<file path="config.mk">
export PLATFORM = ihp-sg13g2
export DESIGN_NAME = seq_alu
export DESIGN_NICKNAME = d
export VERILOG_FILES = /design/src/rtl/seq_alu.sv
export SDC_FILE = /design/constraint.sdc
export NUM_CORES = 1
export LEC_CHECK = 0
export ABC_AREA = 1
export BUFFER_PORTS_ARGS = -buffer_cell sg13g2_buf_4
export CAP_MARGIN = 15
export CORE_ASPECT_RATIO = 0.8
export CORE_MARGIN = 25
export CORE_UTILIZATION = 25
export CTS_BUF_LIST = sg13g2_buf_8 sg13g2_buf_16
export DETAILED_ROUTE_END_ITERATION = 6
export PLACE_DENSITY = 0.5
export SYNTH_ARGS = -nofsm -noshare
export SYNTH_HDL_FRONTEND = slang
export SYNTH_SLANG_ARGS = --single-unit
export TNS_END_PERCENT = 100
</file>
<file path="constraint.sdc">
create_clock -name clk -period 2.7 [get_ports clk]
set_input_delay 0 -clock clk [delete_from_list [all_inputs] [get_ports clk]]
set_output_delay 0 -clock clk [all_outputs]
set_load 0.05 [all_outputs]
</file>
<file path="src/rtl/seq_alu.sv">
// seq_alu: handshaked multi-cycle ALU with iterative signed multiply.
// Define SEQ_ALU_DIV_EN to add the restoring signed divider (DIV/MOD).
module seq_alu #(
  parameter int WIDTH = 8
) (
  input  logic               clk,
  input  logic               rst,
  input  logic               in_valid,
  output logic               in_ready,
  input  logic [WIDTH-1:0]   A,
  input  logic [WIDTH-1:0]   B,
  input  logic [3:0]         Control,
  output logic               out_valid,
  input  logic               out_ready,
  output logic [2*WIDTH-1:0] Result,
  output logic               carry,
  output logic               overflow,
  output logic               negative,
  output logic               zero,
  output logic               busy
);

  localparam int W2 = 2 * WIDTH;
  localparam int CW = $clog2(WIDTH + 1);
  localparam logic [CW-1:0] CMAX = CW'(WIDTH);
  localparam logic [WIDTH-1:0] MINV = {1'b1, {(WIDTH-1){1'b0}}};

  localparam logic [3:0] OP_SUM  = 4'd0;
  localparam logic [3:0] OP_SUB  = 4'd1;
  localparam logic [3:0] OP_NEGB = 4'd2;
  localparam logic [3:0] OP_MULT = 4'd3;
  localparam logic [3:0] OP_AND  = 4'd4;
  localparam logic [3:0] OP_OR   = 4'd5;
  localparam logic [3:0] OP_NEGA = 4'd6;
  localparam logic [3:0] OP_XOR  = 4'd7;
  localparam logic [3:0] OP_SHL  = 4'd8;
  localparam logic [3:0] OP_SHR  = 4'd9;
`ifdef SEQ_ALU_DIV_EN
  localparam logic [3:0] OP_DIV  = 4'd10;
  localparam logic [3:0] OP_MOD  = 4'd11;
`endif

  typedef enum logic [1:0] {
    IDLE, EXEC, ITER, DONE
  } state_t;

  state_t            state, state_nxt;
  logic [WIDTH-1:0]  a_q, b_q;
  logic [3:0]        op_q;
  logic [CW-1:0]     cnt;
  logic [W2-1:0]     acc, mcand;
  logic [WIDTH-1:0]  shreg;
  logic [W2-1:0]     sa, sb, res_n;
  logic              c_n, v_n;
  logic              accept, fin;

  function automatic logic [WIDTH-1:0] mag(
    input logic [WIDTH-1:0] x
  );
    return x[WIDTH-1] ? -x : x;
  endfunction

  function automatic logic is_iter(input logic [3:0] o);
`ifdef SEQ_ALU_DIV_EN
    return o == OP_MULT || o == OP_DIV || o == OP_MOD;
`else
    return o == OP_MULT;
`endif
  endfunction

`ifdef SEQ_ALU_DIV_EN
  logic [WIDTH-1:0] rem, mb, rem_sh, q_s, r_s;
  assign mb     = mag(b_q);
  assign rem_sh = {rem[WIDTH-2:0], shreg[WIDTH-1]};
  assign q_s    = (a_q[WIDTH-1] ^ b_q[WIDTH-1]) ? -shreg : shreg;
  assign r_s    = a_q[WIDTH-1] ? -rem : rem;
`endif

  assign in_ready  = !rst && (state == IDLE ||
                     (state == DONE && out_ready));
  assign accept    = in_valid && in_ready;
  assign out_valid = state == DONE;
  assign busy      = state == EXEC || state == ITER;
  assign fin       = state == EXEC ||
                     (state == ITER && cnt == CMAX);

  always_comb begin
    state_nxt = state;
    unique case (state)
      IDLE, DONE: begin
        if (accept)
          state_nxt = is_iter(Control) ? ITER : EXEC;
        else if (state == DONE && out_ready)
          state_nxt = IDLE;
      end
      EXEC: state_nxt = DONE;
      ITER: if (cnt == CMAX) state_nxt = DONE;
      default: state_nxt = IDLE;
    endcase
  end

  assign sa = {{WIDTH{a_q[WIDTH-1]}}, a_q};
  assign sb = {{WIDTH{b_q[WIDTH-1]}}, b_q};

  // W-bit overflow shows as bit WIDTH disagreeing with bit WIDTH-1
  always_comb begin
    res_n = '0;
    c_n   = 1'b0;
    v_n   = 1'b0;
    unique case (op_q)
      OP_SUM: begin
        res_n = sa + sb;
        c_n   = (a_q[WIDTH-1] & b_q[WIDTH-1]) |
                ((a_q[WIDTH-1] | b_q[WIDTH-1]) &
                 ~res_n[WIDTH-1]);
        v_n   = res_n[WIDTH] ^ res_n[WIDTH-1];
      end
      OP_SUB: begin
        res_n = sa - sb;
        c_n   = a_q < b_q;
        v_n   = res_n[WIDTH] ^ res_n[WIDTH-1];
      end
      OP_NEGA: begin
        res_n = -sa;
        v_n   = a_q == MINV;
      end
      OP_NEGB: begin
        res_n = -sb;
        v_n   = b_q == MINV;
      end
      OP_AND: res_n = sa & sb;
      OP_OR:  res_n = sa | sb;
      OP_XOR: res_n = sa ^ sb;
      OP_SHL: res_n = sa << b_q;
      OP_SHR: res_n = $signed(sa) >>> b_q;
      OP_MULT: begin
        res_n = (a_q[WIDTH-1] ^ b_q[WIDTH-1]) ? -acc : acc;
        v_n   = !(&res_n[W2-1:WIDTH-1] ||
                  ~|res_n[W2-1:WIDTH-1]);
      end
`ifdef SEQ_ALU_DIV_EN
      OP_DIV, OP_MOD: begin
        if (b_q == '0) begin
          res_n = (op_q == OP_DIV) ? {a_q, {WIDTH{1'b1}}} : sa;
          c_n   = 1'b1;
          v_n   = 1'b1;
        end else begin
          res_n = (op_q == OP_DIV) ? {r_s, q_s}
                : {{WIDTH{r_s[WIDTH-1]}}, r_s};
          v_n   = a_q == MINV && b_q == '1;
        end
      end
`endif
      default: res_n = '0;
    endcase
  end

  always_ff @(posedge clk) begin
    if (rst) begin
      state    <= IDLE;
      a_q      <= '0;
      b_q      <= '0;
      op_q     <= '0;
      cnt      <= '0;
      acc      <= '0;
      mcand    <= '0;
      shreg    <= '0;
`ifdef SEQ_ALU_DIV_EN
      rem      <= '0;
`endif
      Result   <= '0;
      carry    <= 1'b0;
      overflow <= 1'b0;
      negative <= 1'b0;
      zero     <= 1'b0;
    end else begin
      state <= state_nxt;
      if (accept) begin
        a_q   <= A;
        b_q   <= B;
        op_q  <= Control;
        cnt   <= '0;
        acc   <= '0;
        mcand <= {{WIDTH{1'b0}}, mag(A)};
        shreg <= (Control == OP_MULT) ? mag(B) : mag(A);
`ifdef SEQ_ALU_DIV_EN
        rem   <= '0;
`endif
      end else if (state == ITER && cnt != CMAX) begin
        cnt <= cnt + 1'b1;
        if (op_q == OP_MULT) begin
          if (shreg[0]) acc <= acc + mcand;
          mcand <= mcand << 1;
          shreg <= shreg >> 1;
        end
`ifdef SEQ_ALU_DIV_EN
        else if (rem_sh >= mb) begin
          rem   <= rem_sh - mb;
          shreg <= {shreg[WIDTH-2:0], 1'b1};
        end else begin
          rem   <= rem_sh;
          shreg <= {shreg[WIDTH-2:0], 1'b0};
        end
`endif
      end
      if (fin) begin
        Result   <= res_n;
        carry    <= c_n;
        overflow <= v_n;
        negative <= res_n[W2-1];
        zero     <= res_n == '0;
      end
    end
  end

endmodule

</file>
<file path="ihp-sg13g2_excerpts/config.mk">
# From ihp-sg13g2/config.mk (excerpt)
# A value set with ?= is a default, which the design's own settings replace.
export DONT_USE_CELLS += \
sg13g2_lgcp_1 \
sg13g2_sighold \
sg13g2_slgcp_1 \
sg13g2_dfrbp_2
export IO_PLACER_V ?= Metal2
export IO_PLACER_H ?= Metal3
export MIN_ROUTING_LAYER    ?= Metal2
export MAX_ROUTING_LAYER    ?= Metal5
</file>
<file path="ihp-sg13g2_excerpts/tech.lef">
# From ihp-sg13g2/lef/sg13g2_tech.lef (excerpt)
LAYER Metal2
  TYPE ROUTING ;
  DIRECTION VERTICAL ;
  PITCH 0.48 ;
  WIDTH 0.20 ;
END Metal2
LAYER Metal3
  TYPE ROUTING ;
  DIRECTION HORIZONTAL ;
  PITCH 0.42 ;
  WIDTH 0.20 ;
END Metal3
LAYER Metal4
  TYPE ROUTING ;
  DIRECTION VERTICAL ;
  PITCH 0.48 ;
  WIDTH 0.20 ;
END Metal4
LAYER Metal5
  TYPE ROUTING ;
  DIRECTION HORIZONTAL ;
  PITCH 0.42 ;
  WIDTH 0.20 ;
END Metal5
# From ihp-sg13g2/lef/sg13g2_stdcell.lef (excerpt)
SITE CoreSite
  CLASS CORE ;
  SIZE 0.48 BY 3.78 ;
END CoreSite
</file>
<file path="ihp-sg13g2_excerpts/setRC.tcl">
# From ihp-sg13g2/setRC.tcl (excerpt)
# Resistance in kohm and capacitance in pF, per um of wire. Final timing uses extracted values instead.
set_layer_rc -layer Metal2 -resistance 2.53519E-03 -capacitance 1.69121E-04
set_layer_rc -layer Metal3 -resistance 1.54329E-03 -capacitance 1.82832E-04
set_layer_rc -layer Metal4 -resistance 6.31424E-04 -capacitance 1.66454E-04
set_layer_rc -layer Metal5 -resistance 6.84051E-04 -capacitance 8.57431E-05
set_wire_rc -signal -resistance 2.07259E-03 -capacitance 1.73072E-04
set_wire_rc -clock -resistance 2.48603E-03 -capacitance 1.44812E-04
</file>
<file path="ihp-sg13g2_excerpts/cells.lib">
/* Excerpt of the cell library that the flow read, with its values unchanged. Cells: for some kinds
   of gate, the type with the most total area after synthesis of the first run. Some cells of the
   worst setup path after synthesis of the first run are included. Delay tables are given for some
   arcs of that path. Further tables are examples, with their first few index points only. Other
   cells, attributes and tables are omitted. */
/* ihp-sg13g2/lib/sg13g2_stdcell_typ_1p20V_25C.lib */
library (sg13g2_stdcell_typ_1p20V_25C) {
  delay_model : table_lookup;
  capacitive_load_unit (1,pf);
  leakage_power_unit : "1pW";
  time_unit : "1ns";
  voltage_unit : "1V";
  input_threshold_pct_fall : 50;
  input_threshold_pct_rise : 50;
  nom_temperature : 25;
  nom_voltage : 1.2;
  output_threshold_pct_fall : 50;
  output_threshold_pct_rise : 50;
  slew_lower_threshold_pct_fall : 20;
  slew_lower_threshold_pct_rise : 20;
  slew_upper_threshold_pct_fall : 80;
  slew_upper_threshold_pct_rise : 80;
  operating_conditions (sg13g2_stdcell_typ_1p20V_25C) {
    process : 1;
    temperature : 25;
    voltage : 1.2;
  }
  power_lut_template (POWER_7x7ds1) {
    variable_1 : input_transition_time;
    variable_2 : total_output_net_capacitance;
  }
  lu_table_template (TIMING_DELAY_7x7ds1) {
    variable_1 : input_net_transition;
    variable_2 : total_output_net_capacitance;
  }
  power_lut_template (passive_POWER_7x1ds1) {
    variable_1 : input_transition_time;
  }
  cell (sg13g2_a21oi_1) {
    area : 9.072;
    cell_leakage_power : 114.477;
    pin (Y) {
      direction : "output";
      function : "!((A1*A2)+B1)";
      max_capacitance : 0.3;
    }
    pin (A1) {
      direction : "input";
      capacitance : 0.00301392;
    }
    pin (A2) {
      direction : "input";
      capacitance : 0.00304949;
    }
    pin (B1) {
      direction : "input";
      capacitance : 0.00287829;
    }
  }
  cell (sg13g2_dfrbpq_1) {
    area : 48.9888;
    cell_leakage_power : 510.516;
    pin (Q) {
      direction : "output";
      function : "IQ";
      max_capacitance : 0.3;
    }
    pin (CLK) {
      direction : "input";
      capacitance : 0.00276968;
      internal_power () {
        rise_power (passive_POWER_7x1ds1) {
          index_1 ("0.0186, 0.0966");
          values ( \
            "0.0110468, 0.0106605" \
          );
        }
      }
    }
    pin (D) {
      direction : "input";
      capacitance : 0.00141962;
    }
    pin (RESET_B) {
      direction : "input";
      capacitance : 0.00508666;
    }
    ff (IQ,IQN) {
      clear : "RESET_B'";
      clocked_on : "CLK";
      next_state : "D";
    }
  }
  cell (sg13g2_nand2_1) {
    area : 7.2576;
    cell_leakage_power : 81.2456;
    pin (Y) {
      direction : "output";
      function : "!(A*B)";
      max_capacitance : 0.3;
      internal_power () {
        related_pin : "B";
        rise_power (POWER_7x7ds1) {
          index_1 ("0.0186, 0.0966");
          index_2 ("0.001, 0.0234");
          values ( \
            "0.00191815, 0.00206323", \
            "0.00176814, 0.00192937" \
          );
        }
      }
    }
    pin (A) {
      direction : "input";
      capacitance : 0.00288593;
    }
    pin (B) {
      direction : "input";
      capacitance : 0.00297812;
    }
  }
  cell (sg13g2_nand2_2) {
    area : 10.8864;
    pin (Y) {
      direction : "output";
      function : "!(A*B)";
      max_capacitance : 0.6;
      timing () {
        related_pin : "B";
        timing_sense : negative_unate;
        timing_type : combinational;
        cell_fall (TIMING_DELAY_7x7ds1) {
          index_1 ("0.0186, 0.0966, 0.174, 0.3294, 0.6408, 1.263, 2.5074");
          index_2 ("0.001, 0.0468, 0.078, 0.1296, 0.216, 0.36, 0.6");
          values ( \
            "0.0335398, 0.133185, 0.199677, 0.309473, 0.493418, 0.799786, 1.31017", \
            "0.0573555, 0.170153, 0.237361, 0.347459, 0.53152, 0.838136, 1.34871", \
            "0.0707263, 0.201703, 0.271956, 0.383336, 0.567648, 0.874229, 1.38559", \
            "0.0874377, 0.253501, 0.332187, 0.450887, 0.638709, 0.946017, 1.45676", \
            "0.109149, 0.33448, 0.431088, 0.567201, 0.771483, 1.08904, 1.60204", \
            "0.141235, 0.454795, 0.580609, 0.752435, 0.993675, 1.34648, 1.8855", \
            "0.190172, 0.620193, 0.797667, 1.02807, 1.33693, 1.76615, 2.37824" \
          );
        }
      }
    }
    pin (A) {
      direction : "input";
      capacitance : 0.00559162;
    }
    pin (B) {
      direction : "input";
      capacitance : 0.00571313;
    }
  }
  cell (sg13g2_nor2_1) {
    area : 7.2576;
    cell_leakage_power : 82.9235;
    pin (Y) {
      direction : "output";
      function : "!(A+B)";
      max_capacitance : 0.3;
    }
    pin (A) {
      direction : "input";
      capacitance : 0.00304068;
    }
    pin (B) {
      direction : "input";
      capacitance : 0.00291906;
    }
  }
  cell (sg13g2_o21ai_1) {
    area : 9.072;
    cell_leakage_power : 126.64;
    pin (Y) {
      direction : "output";
      function : "!((A1+A2)*B1)";
      max_capacitance : 0.3;
      timing () {
        related_pin : "A2";
        timing_sense : negative_unate;
        timing_type : combinational;
        cell_rise (TIMING_DELAY_7x7ds1) {
          index_1 ("0.0186, 0.0966, 0.174, 0.3294, 0.6408, 1.263, 2.5074");
          index_2 ("0.001, 0.0234, 0.039, 0.0648, 0.108, 0.18, 0.3");
          values ( \
            "0.0584838, 0.216364, 0.323736, 0.501108, 0.797254, 1.29094, 2.11355", \
            "0.0878974, 0.251992, 0.359716, 0.537206, 0.834034, 1.32767, 2.1505", \
            "0.108542, 0.286795, 0.394957, 0.572486, 0.869307, 1.3633, 2.186", \
            "0.138326, 0.351492, 0.466028, 0.646014, 0.942668, 1.43697, 2.25916", \
            "0.182284, 0.454787, 0.590403, 0.787454, 1.09313, 1.58775, 2.4096", \
            "0.246029, 0.602823, 0.773941, 1.01491, 1.36082, 1.8818, 2.7062", \
            "0.341258, 0.812032, 1.03885, 1.34698, 1.78162, 2.39048, 3.28783" \
          );
        }
      }
    }
    pin (A1) {
      direction : "input";
      capacitance : 0.00337155;
    }
    pin (A2) {
      direction : "input";
      capacitance : 0.0033406;
    }
    pin (B1) {
      direction : "input";
      capacitance : 0.00320963;
    }
  }
}
</file>
Word level (Yosys, flattened, before mapping)
Index checks and enable logic that the tools add are counted.

storage, ports and cells
  register bits after elaboration = 86
  output and inout port bits = 23
  word-level logic and storage cells = 99

cells by class
  add/subtract/negate cells = 9
  $lt $le $gt $ge = 1
  equal/unequal tests = 19
  shift operators = 2
  mux-type cells = 18
  bitwise operators = 11
  reductions and logical operators = 25

operators with widths
  operator            number
  $pmux 16 s10        1
  $mux 8              9
  $neg 16->16         3
  $add 16x16->16      1
  $and 16x16->16      1
  $eq 4x3->1 const B  4
  $eq 8x8->1 const B  2
  $logic_not 16->1    1
  $mux 16             1
  $neg 8->8           2
  $or 16x16->16       1
  $shl 16x8->16       1
  $sshr 8x8->16       1
  $xor 16x16->16      1
  $eq 4x2->1 const B  3
  $eq 4x4->1 const B  3
  $add 8x8->9         1
  $reduce_and 9->1    1
  $reduce_or 9->1     1
  $sub 8x8->9         1
  $lt 8x8->1          1
  $mux 2              4
  $pmux 2 s3          1
  $reduce_and 2->1    3
  21 further kinds    37

Depth between registers and ports, before layout
Gate-level depths: netlist of the first run.

  depth in word-level cells = 7
  depth in mapped cells = 24
  gate-level depth less buffers = 22

Worst setup path after synthesis of the first run
Ideal clock, no wire load.

  path kind = reg2reg
  start = register acc[0]
  end = register zero
  library setup time = 125 ps
  data arrival time = 1760 ps
  setup slack = 815 ps
  cell stages (with the launch flop) = 16
  cell sequence = dfrbpq_1 > buf_8 > nor2_2 > nand2_2 > o21ai_1 > nand4_1 > nor3_2 > nand4_1 > nor2_2 > nand3_1 > xnor2_1 > a21oi_2 > nand2_2 > nor2_2 > nand3_1 > a21oi_2

between the ends
  longest elaborated chain between the ends = 4

ends and longest elaborated chain
  item                      RTL line  source
  start: declaration        51        logic [W2-1:0] acc, mcand;
  start signal: assignment  192       if (shreg[0]) acc <= acc + mcand;
  $neg 16->16               137       res_n = (a_q[WIDTH-1] ^ b_q[WIDTH-1]) ? -acc : acc;
  $mux 16 (*)               137
  $pmux 16 s10 (*)          110       unique case (op_q)
  $logic_not 16->1 (*)      211       zero <= res_n == '0;
  end signal: assignment    175       zero <= 1'b0;
  end signal: assignment    211
  end: declaration          19        output logic zero,

Every way passes the cells marked *; elsewhere a longest branch is shown, timed or not.
A chain may end at the register's enable or synchronous reset.

Final worst setup path of the first run
  start = register a_q[7]
  end = register zero

between the ends
  longest elaborated chain between the ends = 4
  elaborated cells on any way between the ends = 12

ends and longest elaborated chain
  item                                                                 RTL line  source
  start: declaration                                                   48        logic [WIDTH-1:0] a_q, b_q;
  start signal: assignment                                             161       a_q <= '0;
  start signal: assignment                                             179       a_q <= A;
  parallel branches: the longest is 2 deep, another holds $neg 16->16  --
  $pmux 16 s10 (*)                                                     110
  $logic_not 16->1 (*)                                                 211

Every way passes the cells marked *.

Use of the excerpt's cells after synthesis of the first run
cells by type
  cell                           number  area of all instances (um2)
  dfrbpq_1                       85      4164.0
  nand2_1                        245     1778.1
  o21ai_1                        105     952.6
  a21oi_1                        99      898.1
  nor2_1                         123     892.7
  nand2_2                        6       65.3
  types not in the excerpt (27)  431     3864.3
  total                          1094    12615.1

Worst setup path after synthesis of the first run, arc by arc
Ideal clock, no wire load.

start of the path
  path kind = reg2reg
  launch clock arrival = 0.0000 ns

arcs
  cell      arc       edge in and out  input slew (ns)  fanout  load (pF)  cell delay (ns)
  dfrbpq_1  CLK -> Q  rise -> fall     0.0000           1       0.0084     0.1635
  buf_8     A -> X    fall -> fall     0.0358           6       0.0197     0.0778
  nor2_2    A -> Y    fall -> rise     0.0236           3       0.0122     0.0744
  nand2_2   A -> Y    rise -> fall     0.0738           3       0.0091     0.0628
  o21ai_1   A2 -> Y   fall -> rise     0.0486           4       0.0124     0.1518
  nand4_1   A -> Y    rise -> fall     0.1593           3       0.0133     0.2072
  nor3_2    C -> Y    fall -> rise     0.1932           4       0.0139     0.1521
  nand4_1   A -> Y    rise -> fall     0.1441           2       0.0105     0.1776
  nor2_2    B -> Y    fall -> rise     0.1639           3       0.0137     0.1159
  nand3_1   A -> Y    rise -> fall     0.0972           1       0.0051     0.0964
  xnor2_1   B -> Y    fall -> fall     0.0785           3       0.0116     0.1406
  a21oi_2   A1 -> Y   fall -> rise     0.0876           2       0.0090     0.0895
  nand2_2   B -> Y    rise -> fall     0.0651           1       0.0058     0.0591
  nor2_2    A -> Y    fall -> rise     0.0362           1       0.0029     0.0505
  nand3_1   A -> Y    rise -> fall     0.0348           1       0.0059     0.0794
  a21oi_2   A1 -> Y   fall -> rise     0.0751           1       0.0014     0.0618

at the end point
  data arrival time = 1.7603 ns
  data required time = 2.5753 ns
  setup slack = 0.8150 ns

==> results of run 1 <==
## power groups by stage
stage	logic, uW	registers, uW	clock network [uW]
2_1_floorplan	1100	2250	0
3_3_place_gp	1730	2160	0
3_5_place_dp	1720	2170	0
4_1_cts	1750	2150	1370
5_1_grt	1960	2180	1430
6_report	1760	2150	1340
## per-layer routing
metal | vias to the layer above | global-route usage, %
Metal2 | 3310 | 10.9
Metal4 | 10 | 0.189
Metal3 | 124 | 10.9
Metal1 | 3881 | -
Metal5 | - | 0.0366
## cell usage after synthesis (all sizes together)
library cell | number | area share (%)
a221oi | 16 | 1.8
nand3 | 81 | 5.8
xor2 | 6 | 0.69
and3 | 3 | 0.30
dfrbpq | 85 | 33
nor2b | 7 | 0.53
nand3b | 3 | 0.30
a22oi | 11 | 0.95
o21ai | 105 | 7.6
xnor2 | 33 | 3.8
inv | 150 | 6.7
nor4 | 6 | 0.52
tiehi | 1 | 0.058
nand2b | 19 | 1.4
a21oi | 101 | 7.3
buf | 52 | 4.2
nand2 | 251 | 15
dlygate4sd2 | 1 | 0.12
nand4 | 13 | 1.1
nor3 | 16 | 1.2
nor2 | 129 | 7.6
and2 | 5 | 0.36
## cell type report
class | instances | area share [%]
multi-input combinational | 805 | 47.3
tie | 85 | 4.13
clock buffer | 17 | 5.02
timing repair buffer | 121 | 9.60
inverter | 150 | 5.69
sequential | 85 | 27.9
clock inverter | 11 | 0.401
## repair_timing
| action | CTS | global route |
|---|---|---|
| setup endpoints to repair | 0 | 2 |
| endpoints found under the hold margin | 28 | 0 |
| hold buffers | 24 | 0 |
| setup buffers | 0 | 1 |
| resized for setup | 0 | 2 |
## final timing paths
path / start / to / slack [ns] / depth (start not counted)
setup reg to reg: a_q[7]$_SDFFE_PP0P_ / zero$_SDFFE_PP0P_ / 0.32 / 16
setup / recovery: a_q[7]$_SDFFE_PP0P_ / zero$_SDFFE_PP0P_ / 0.32 / 16
hold / removal: out_ready / state[0]$_SDFFE_PP0P_ / 0.06 / 4
hold reg to reg: cnt[2]$_SDFFE_PP0P_ / cnt[2]$_SDFFE_PP0P_ / 0.30 / 2
## sequential cells by signal (all words and copies together) (netlist names)
| register | flops |
|---|---|
| op_q | 4 |
| mcand | 16 |
| carry | 1 |
| shreg | 8 |
| zero | 1 |
| Result | 16 |
| overflow | 1 |
| a_q | 8 |
| b_q | 8 |
| acc | 16 |
| cnt | 4 |
| state | 2 |
## cells in the final DEF (no fill, tap or decap), types with 5 or more instances in the layout
cell | netlist | routed
a21oi_1 | 99 | 99
a221oi_1 | 16 | 16
a22oi_1 | 11 | 11
and2_1 | 5 | 5
buf_1 | 36 | 49
buf_16 | 0 | 16
buf_4 | 6 | 46
dfrbpq_1 | 85 | 84
dlygate4sd3_1 | 0 | 24
inv_1 | 144 | 155
nand2_1 | 245 | 245
nand2_2 | 6 | 6
nand2b_1 | 19 | 19
nand3_1 | 81 | 81
nand4_1 | 13 | 13
nor2_1 | 123 | 123
nor2_2 | 6 | 6
nor2b_1 | 6 | 6
nor3_1 | 15 | 15
nor4_1 | 6 | 6
o21ai_1 | 105 | 105
tiehi | 1 | 85
xnor2_1 | 33 | 33
xor2_1 | 6 | 6
## critical path: stages, from the launching register on
cell and delay, ns:
dfrbpq_2 0.27, inv_4 0.09, nand2_1 0.07, nand2_2 0.14
buf_1 0.18, nand2_1 0.07, nand4_1 0.22, nor3_2 0.18
nand4_1 0.20, buf_1 0.12, xnor2_1 0.15, a21oi_1 0.15
nor2b_2 0.15, nand2_2 0.05, nor2_2 0.05, nand3_1 0.09
a21oi_2 0.07
## logic make-up (layout without fill, tap and decap cells)
family | Yosys count | after routing | synth area share, %
simple gates | 533 | 533 | 33.7
compound gates | 233 | 233 | 17.7
buf+inv | 203 | 299 | 11.0
flops | 85 | 85 | 33.0
xor+xnor | 39 | 39 | 4.49
other cells | 1 | 85 | 0.0575
## per-stage QoR
step	std cells	setup WS [ns]	hold WS [ns]	util (%)	area, sq um
after floorplan	1178	0.815	0.0994	-	13200
after global placement	1221	0.207	0.172	27.9	13700
after detailed placement	1221	0.161	0.179	27.9	13700
after CTS	1273	0.173	0.0235	30.3	14900
after global routing	1274	0.000532	0.0693	30.3	14900
final	1274	0.318	0.0572	30.3	14900
==> results.tsv, run 1 <==
stage	metric	value	unit
place	dp_hpwl	25800	um
detailed_routing	routed_wl	31100	um
pwr	switchingPower	1780	uW
hold_path	hold_class	input pin to flip-flop	
final_layout	layout.nets	1289	
synth	ys_seq_area_share	33.0	%
run_status	outcome	complete, but fails checks	
detailed_routing	wl_per_cell	24.4	um
detailed_routing	vias	7325	
floorplanning	die_x	301	um
detailed_routing	first_pass_iters	4	
clock_tree	cts_num_sinks	85	
floorplanning	chipHeight	251	um
final_layout	area_growth_syn_to_layout	18.3	%
sta	final.min_clock_period	2.38	ns
synth	synth_seq_cells	85	
final_layout	multiInputGateArea	7050	sq um
run_status	violations	fanout limit	
clock_tree	cts.path.max_buffers	2	
detailed_routing	viasPerCell	5.75	
floorplanning	core	49300	sq um
clock_tree	clk_pin_slew_worst_paths	0.03	ns
detailed_routing	drt-metal2-wl	13400	um
critical_path	start_kind	flip-flop	
sta	worst_clock_skew	0.0113	ns
global_routing	grt_overflow	0	
detailed_routing	drc_errors	0	
job	cap_violations	0	
pwr	p_leak	2.19	uW
floorplanning	initial_core_util	25.6	%
synth	synthDistinctLibCells	33	
floorplanning	nWellTaps	0	
sta	relSlewSlack	84.3	%
floorplanning	die_area	75600	sq um
sta	setup_violations	0	
synth	syn_area	12600	sq um
final_layout	regArea	4170	sq um
sta	tns	0	ns
critical_path	crit_type	flip-flop to flip-flop	
clock_tree	numCtsBuffers	17	
global_routing	grt_pass1_wl	47600	um
critical_path	critPathArrivalTime	2.56	ns
sta	drv_fanout	1	
sta	fin_crit_sh	88.2	%
global_routing	track_usage	5.53	%
pwr	pwr_density_cell	351	nW/um^2
detailed_routing	topRoutingLayerUsed	Metal5	
detailed_routing	route.metal4.wl	731	um
pwr	power	5240	uW
clock_tree	tritoncts	done	
detailed_routing	ant_nets	0	
pwr	combPwrFrac	33.5	%
pwr	netSwitchingFraction	33.9	%
pwr	ir_drop	8520	uV
clock_tree	h-tree-depth	4	
synth	ys_warn_count	1	
place	gp_congestion	0.519	
critical_path	crit_fanout	8	
synth	avgSynthCellArea	11.5	sq um
final_layout	fillCellCount	3444	
detailed_routing	drtIter0Drc	318	
global_routing	grt_max_degree	17	
sta	hold_viol_final	0	
final_layout	drive_gt1_share	6.91	%
sta	fmax	420	MHz
critical_path	cp.required	2.88	ns
clock_tree	clk_latency	0.31	ns
place	port_buffers	46	
detailed_routing	route.metal3.wl	16900	um
critical_path	endpoint_kind	flip-flop	
sta	rsz0062_at_grt	no	
pwr	internal_power	3460	uW
final_layout	antenna_cells	0	
floorplanning	std_cell_rows	52	
global_routing	grt_pass1_vias	7446	
global_routing	antenna_found_initial	0	
floorplanning	io_pins	47	
sta	worstMarginPinSlew	0.393	ns
clock_tree	clockRootBuffer	buf_8	
pwr	seqPwrFrac	41.0	%
sta	finalMaxSlewViolations	0	
synth	syn_inst	1094	
pwr	p_clk_share	25.5	%
(Power assumes the default switching activity.)
==> run 2: changes to the inputs <==
--- a/config.mk
+++ b/config.mk
@@ -9,7 +9,6 @@
 export BUFFER_PORTS_ARGS = -buffer_cell sg13g2_buf_4
 export CAP_MARGIN = 15
 export CORE_ASPECT_RATIO = 0.8
-export CORE_MARGIN = 25
 export CORE_UTILIZATION = 25
 export CTS_BUF_LIST = sg13g2_buf_8 sg13g2_buf_16
 export DETAILED_ROUTE_END_ITERATION = 6
==> run 2 against run 1 <==
  * Largest cell class unchanged
  * Cell area fell by 0.41%
  * First-iteration DRC count fell by 14%
  * The flow finishes with violations (hold timing, fanout limit)
  * Critical path depth rose by 1
  * Clock-buffer cell count did not move
  * Clock power barely moved
  * Routed wire length rose by 1.2%
  * Sequential power barely moved
  * Flip-flop and latch count did not move
==> results.tsv, run 2 (synthesis gave the netlist of run 1 again) <==
stage	metric	value	unit	change
final_layout	layout.nets	1285		-0.31%
global_routing	use_metal2	11.8	%	+0.97 points
detailed_routing	first_pass_iters	4		unchanged
global_routing	antenna_found_initial	0		unchanged
clock_tree	clockRootBuffer	buf_8		
detailed_routing	routed_wl	31500	um	+1.2%
critical_path	critPathArrivalTime	2.59	ns	+0.03 ns
run_status	outcome	complete, but fails checks		
final_layout	layout_commonest_cell	nand2_1		
critical_path	ff2ff_path_depth	17		+1
final_layout	area_growth_syn_to_layout	17.8	%	
final_layout	antenna_cells	0		unchanged
floorplanning	std_cell_rows	52		unchanged
floorplanning	core	49300	sq um	unchanged
critical_path	slowest_stage	dfrbpq_2		
sta	rsz0062_at_grt	no		
global_routing	grt_max_degree	17		unchanged
clock_tree	tritoncts	done		
sta	final.min_clock_period	2.41	ns	+0.0286 ns
sta	fin_ws	0.289	ns	-0.0286 ns
critical_path	crit_chain	inv_4, nand2_1, nand2_2, buf_1, inv_1, buf_1, nor2_1, nor3_2, nand4_1, nor2_2, nand2_2, xnor2_1, a22oi_1, nand2_1, nor2_2, nand3_1, a21oi_2		
global_routing	metal3_usage	12.8	%	+1.9 points
global_routing	grt_pass1_wl	48300	um	+1.4%
sta	setup_violations	0		unchanged
sta	hold_viol_final	1		+1
critical_path	crit_fanout	8		unchanged
critical_path	cp-startpoint	a_q[7]$_SDFFE_PP0P_		
final_layout	top_regs	Result (16), acc (16), mcand (16)		
sta	worst_clock_skew	0.00995	ns	-0.00131 ns
clock_tree	h-tree-depth	4		unchanged
sta	tns	0	ns	unchanged
sta	whs	-0.000393	ns	-0.0576 ns
sta	relSlewSlack	84.4	%	+0.11 points
sta	fmax	415	MHz	-1.2%
detailed_routing	ant_nets	0		unchanged
pwr	pwr_density_cell	353	nW/um^2	+0.64%
final_layout	layout_common_cells	nand2_1, inv_1, nor2_1		
clock_tree	clk_pin_slew_worst_paths	0.03	ns	about the same
job	cap_violations	0		unchanged
detailed_routing	drc_errors	0		unchanged
final_layout	drive_gt1_share	6.85	%	-0.057 points
sta	finalMaxSlewViolations	0		unchanged
detailed_routing	viasPerCell	5.74		-0.11%
floorplanning	chipHeight	236	um	-6.0%
detailed_routing	wl_per_cell	24.8	um	+1.5%
run_status	violations	hold timing, fanout limit		
clock_tree	numCtsBuffers	17		unchanged
floorplanning	initial_core_util	25.6	%	unchanged
place	port_buffers	46		unchanged
floorplanning	nWellTaps	0		unchanged
place	dp_hpwl	26300	um	+1.9%
critical_path	endpoint_kind	flip-flop		
floorplanning	io_pins	47		unchanged
pwr	power	5250	uW	+0.22%
critical_path	timing.rr.start	a_q[7]$_SDFFE_PP0P_		
detailed_routing	vias	7294		-0.42%
global_routing	grt_use_metal4	0.00642	%	-0.18 points
place	dp.cells	1221		unchanged
clock_tree	cts.path.max_buffers	2		unchanged
critical_path	worstReg2RegEnd	zero$_SDFFE_PP0P_		
detailed_routing	drtIter0Drc	274		-14%
clock_tree	clk_latency	0.31	ns	about the same
global_routing	grt_pass1_vias	7633		+2.5%
place	gp_congestion	0.519		+0.12%
final_layout	fin_cells	1270		-0.31%
floorplanning	die_area	67500	sq um	-11%
floorplanning	die_x	286	um	-5.0%
pwr	ir_drop	8210	uV	-3.6%
hold_path	hold_class	input pin to flip-flop		
global_routing	grt.busiest_layer	Metal3		
sta	fin_crit_sh	89.3	%	+1.1 points
critical_path	worst-r2r-setup-slack	0.29	ns	-0.03 ns
critical_path	max_stage_delay	0.25	ns	-0.02 ns
place	pre_cts_ws	0.208	ns	+0.0472 ns
sta	worstMarginPinSlew	0.390	ns	-0.00266 ns
critical_path	endpoint	zero$_SDFFE_PP0P_		
pwr	p_leak	2.19	uW	about the same
critical_path	cp.required	2.88	ns	about the same
global_routing	grt_overflow	0		unchanged
clock_tree	cts_num_sinks	85		unchanged
global_routing	track_usage	6.21	%	+0.69 points
critical_path	crit_type	flip-flop to flip-flop		
critical_path	start_kind	flip-flop		
sta	drv_fanout	1		unchanged
[run 2: cell count changes in the layout (fill, tap and decap cells not counted), sizes merged]
cell         change
dlygate4sd3      -4
[run 2: where the power goes]
part | switching, uW | total (uW) | internal [uW]
clock | 429 | 1330 | 900
combinational | 1220 | 1770 | 552
sequential | 145 | 2150 | 2010
[run 2: how the worst min path moves through the flow]
stage	from	end	slack [ns]	cells past startpoint
after global routing	B[7]	shreg[1]$_SDFFE_PP0P_	0.00007	5
after global placement	Control[2]	op_q[2]$_SDFFE_PP0P_	0.18	3
after floorplan	A[4]	a_q[4]$_SDFFE_PP0P_	0.1	2
after detailed placement	Control[2]	op_q[2]$_SDFFE_PP0P_	0.18	3
after CTS	B[7]	shreg[1]$_SDFFE_PP0P_	0.007	5
final	B[7]	shreg[1]$_SDFFE_PP0P_	-0.0004	5
[run 2: what timing repair did]
action / CTS / global route
hold buffers: 19 / 1
setup endpoints to repair: 0 / 1
resized for setup: 0 / 1
setup buffers: 0 / 1
hold endpoints to repair: 25 / 1
[run 2: per-layer routing]
metal   vias to the layer above  routed length (um)
Metal3                       85               17600
Metal2                     3347               13300
Metal5                        -                  15
Metal4                        2                 539
Metal1                     3860                   -
[run 2: through the flow]
stage | instance area, sq um | utilization [%]
after global placement | 13700 | 27.9
after detailed placement | 13700 | 27.9
after CTS | 14800 | 30.1
after global routing | 14900 | 30.2
final | 14900 | 30.2
after floorplan | 13200 | -
[run 2: worst max-delay path, delay by kind of cell, from the launching register on]
| family | cells | cell delay, ns |
|---|---|---|
| AO/OA/AOI/OAI | 2 | 0.24 |
| XOR/XNOR | 1 | 0.16 |
| buffers and inverters | 4 | 0.52 |
| flip-flops | 1 | 0.25 |
| AND/OR/NAND/NOR | 10 | 1.10 |
[run 2: layout make-up]
class / instances / area, sq um
Fill cell: 3478 / 34400
Multi-Input combinational cell: 805 / 7050
Sequential cell: 85 / 4170
Timing Repair Buffer: 117 / 1370
Inverter: 150 / 849
Clock buffer: 17 / 749
Tie cell: 85 / 617
Clock inverter: 11 / 59.9
==> run 3: changes to the inputs <==
--- a/config.mk
+++ b/config.mk
@@ -10,7 +10,7 @@
 export CAP_MARGIN = 15
 export CORE_ASPECT_RATIO = 0.8
 export CORE_UTILIZATION = 25
-export CTS_BUF_LIST = sg13g2_buf_8 sg13g2_buf_16
+export CTS_BUF_LIST = sg13g2_buf_16
 export DETAILED_ROUTE_END_ITERATION = 6
 export PLACE_DENSITY = 0.5
 export SYNTH_ARGS = -nofsm -noshare
==> run 3 against run 2 <==
  * The run ends with fanout limit unresolved
  * Fmax increased by 0.36%
  * Sequential share of layout area increased by 0.21 points
  * Global-route usage about the same
  * Via count decreased by 0.51%
  * Setup slack improved by 0.0087 ns
  * Combinational power about the same
  * Clock skew increased by 0.0041 ns
  * Clock power about the same
  * Routed wire length about the same
  * Critical path depth unchanged
  * Critical path type unchanged
  * Largest cell class unchanged
  * Largest power group unchanged
==> results.tsv, run 3 (synthesis gave the netlist of run 1 again) <==
stage	metric	value	unit	change
pwr	seqPwrFrac	40.9	%	about the same
detailed_routing	route.metal4.wl	674	um	+25%
sta	relSlewSlack	84.2	%	-0.27 points
clock_tree	clockRootBuffer	buf_16		
sta	rsz0062_at_grt	no		
sta	worstMarginPinSlew	0.397	ns	+0.00666 ns
clock_tree	h-tree-depth	4		unchanged
final_layout	drive_gt1_share	6.89	%	+0.043 points
sta	fin_crit_sh	89.0	%	-0.32 points
floorplanning	die_x	286	um	unchanged
final_layout	final_util	30.0	%	-0.22 points
detailed_routing	first_pass_iters	4		unchanged
critical_path	cp.required	2.80	ns	-0.08 ns
detailed_routing	drt-metal2-wl	13100	um	-1.4%
final_layout	layout.nets	1277		-0.62%
pwr	netSwitchingFraction	34.0	%	-0.048 points
pwr	combPwrFrac	33.5	%	-0.2 points
sta	tns	0	ns	unchanged
global_routing	track_usage	6.20	%	-0.016 points
clock_tree	cts_num_sinks	85		unchanged
pwr	pwr_density_cell	357	nW/um^2	+1.1%
sta	finalMaxSlewViolations	0		unchanged
critical_path	endpoint_kind	flip-flop		
floorplanning	std_cell_rows	52		unchanged
floorplanning	nWellTaps	0		unchanged
final_layout	layout_commonest_cell	nand2_1		
clock_tree	numCtsBuffers	17		unchanged
global_routing	grt_pass1_vias	7601		-0.42%
critical_path	crit_chain	inv_4, nand2_1, nand2_2, buf_1, inv_1, buf_1, nor2_1, nor3_2, nand4_1, nor2_2, nand2_2, xnor2_1, a22oi_1, nand2_1, nor2_2, nand3_1, a21oi_2		
pwr	switchingPower	1790	uW	+0.23%
clock_tree	clk_pin_slew_worst_paths	0.03	ns	about the same
critical_path	crit_fanout	8		unchanged
global_routing	grt_overflow	0		unchanged
floorplanning	initial_core_util	25.6	%	unchanged
final_layout	layout_common_cells	nand2_1, inv_1, nor2_1		
critical_path	slowest_stage	dfrbpq_2		
critical_path	worst-r2r-setup-slack	0.30	ns	about the same
detailed_routing	routed_wl	31400	um	about the same
run_status	outcome	complete, but fails checks		
critical_path	path_buf_inv	4		unchanged
pwr	p_clk_share	25.6	%	+0.3 points
final_layout	area_growth_syn_to_layout	17.0	%	
detailed_routing	drc_errors	0		unchanged
pwr	internal_power	3480	uW	+0.45%
detailed_routing	route.metal3.wl	17600	um	+0.12%
floorplanning	core	49300	sq um	unchanged
sta	setup_violations	0		unchanged
place	gp_congestion	0.519		unchanged
run_status	violations	fanout limit		
place	port_buffers	46		unchanged
critical_path	crit_family	simple AND/OR/NAND/NOR gates		
floorplanning	die_area	67500	sq um	unchanged
floorplanning	io_pins	47		unchanged
detailed_routing	drtIter0Drc	248		-9.5%
detailed_routing	wl_per_cell	24.9	um	+0.53%
critical_path	critPathArrivalTime	2.50	ns	-0.09 ns
pwr	p_leak	2.19	uW	+0.25%
hold_path	hold_class	input pin to flip-flop		
clock_tree	cts.path.max_buffers	2		unchanged
clock_tree	clk_latency	0.23	ns	-0.08 ns
critical_path	start_kind	flip-flop		
job	cap_violations	0		unchanged
floorplanning	chipHeight	236	um	unchanged
final_layout	antenna_cells	0		unchanged
sta	fmax	416	MHz	+0.36%
detailed_routing	viasPerCell	5.75		+0.12%
detailed_routing	vias	7257		-0.51%
sta	hold_viol_final	0		-1
critical_path	max_stage_delay	0.25	ns	about the same
sta	final.min_clock_period	2.40	ns	-0.00875 ns
place	dp_hpwl	26300	um	unchanged
global_routing	grt_max_degree	17		unchanged
global_routing	antenna_found_initial	0		unchanged
sta	worst_clock_skew	0.0141	ns	+0.00413 ns
final_layout	top_regs	Result (16), acc (16), mcand (16)		
global_routing	grt_pass1_wl	48200	um	-0.15%
critical_path	crit_type	flip-flop to flip-flop		
detailed_routing	ant_nets	0		unchanged
sta	drv_fanout	1		unchanged
pwr	ir_drop	8230	uV	+0.15%
clock_tree	tritoncts	done		
==> run 3: cell types whose count changed in the layout (fill, tap and decap cells not counted), sizes merged <==
cell	delta
dlygate4sd3	-8
==> run 3: worst paths after layout <==
check                                          from             endpoint  cells after the start
worst max-delay path            a_q[7]$_SDFFE_PP0P_    zero$_SDFFE_PP0P_                     17
worst min-delay path                           A[3]  a_q[3]$_SDFFE_PP0P_                      3
worst max register to register  a_q[7]$_SDFFE_PP0P_    zero$_SDFFE_PP0P_                     17
worst min register to register  cnt[2]$_SDFFE_PP0P_  cnt[2]$_SDFFE_PP0P_                      2
==> run 3: through the flow <==
stage                     cell area, sq um  power [uW]  hold slack, ns  setup WS [ns]  cells
after floorplan                      13200        3350          0.0994          0.815   1178
after global placement               13700        3910           0.183          0.233   1221
after detailed placement             13700        3900           0.181          0.208   1221
after CTS                            14700        5290         0.00367          0.248   1261
after global routing                 14800        5570         0.00786         0.0734   1262
final                                14800        5270          0.0165          0.298   1262
==> run 3: layout make-up <==
class                      count  area, sq um
inverter                     150          849
clock inverter                11         59.9
multi-input combinational    805         7050
tie                           85          617
fill                        3481        34500
sequential                    85         4170
clock buffer                  17          771
timing repair buffer         109         1240
==> run 3: power groups by stage <==
stage	clock network, uW	logic [uW]	registers, uW
CTS	1390	1750	2160
finish	1350	1760	2160
global placement	0	1750	2170
floorplan	0	1100	2250
detailed placement	0	1730	2170
global route	1430	1950	2180
==> run 3: timing repair <==
item / in CTS / in global routing
endpoints found under the hold margin: 13 / 0
setup buffers: 0 / 1
setup endpoints to repair: 0 / 1
resized for setup: 0 / 1
hold buffers: 12 / 0
==> run 3: layer usage <==
metal / part of all wire (%) / vias up / global-route usage [%]
Metal4: 2.1 / 4 / 0
Metal3: 56 / 107 / 12.8
Metal5: 0.038 / - / 0
Metal2: 42 / 3300 / 11.7
Metal1: - / 3846 / -
==> run 3: worst min-delay path: cells and delay by family <==
| kind | cells | cell delay, ns |
|---|---|---|
| buf+inv | 2 | 0.12 |
| compound gates | 1 | 0.07 |
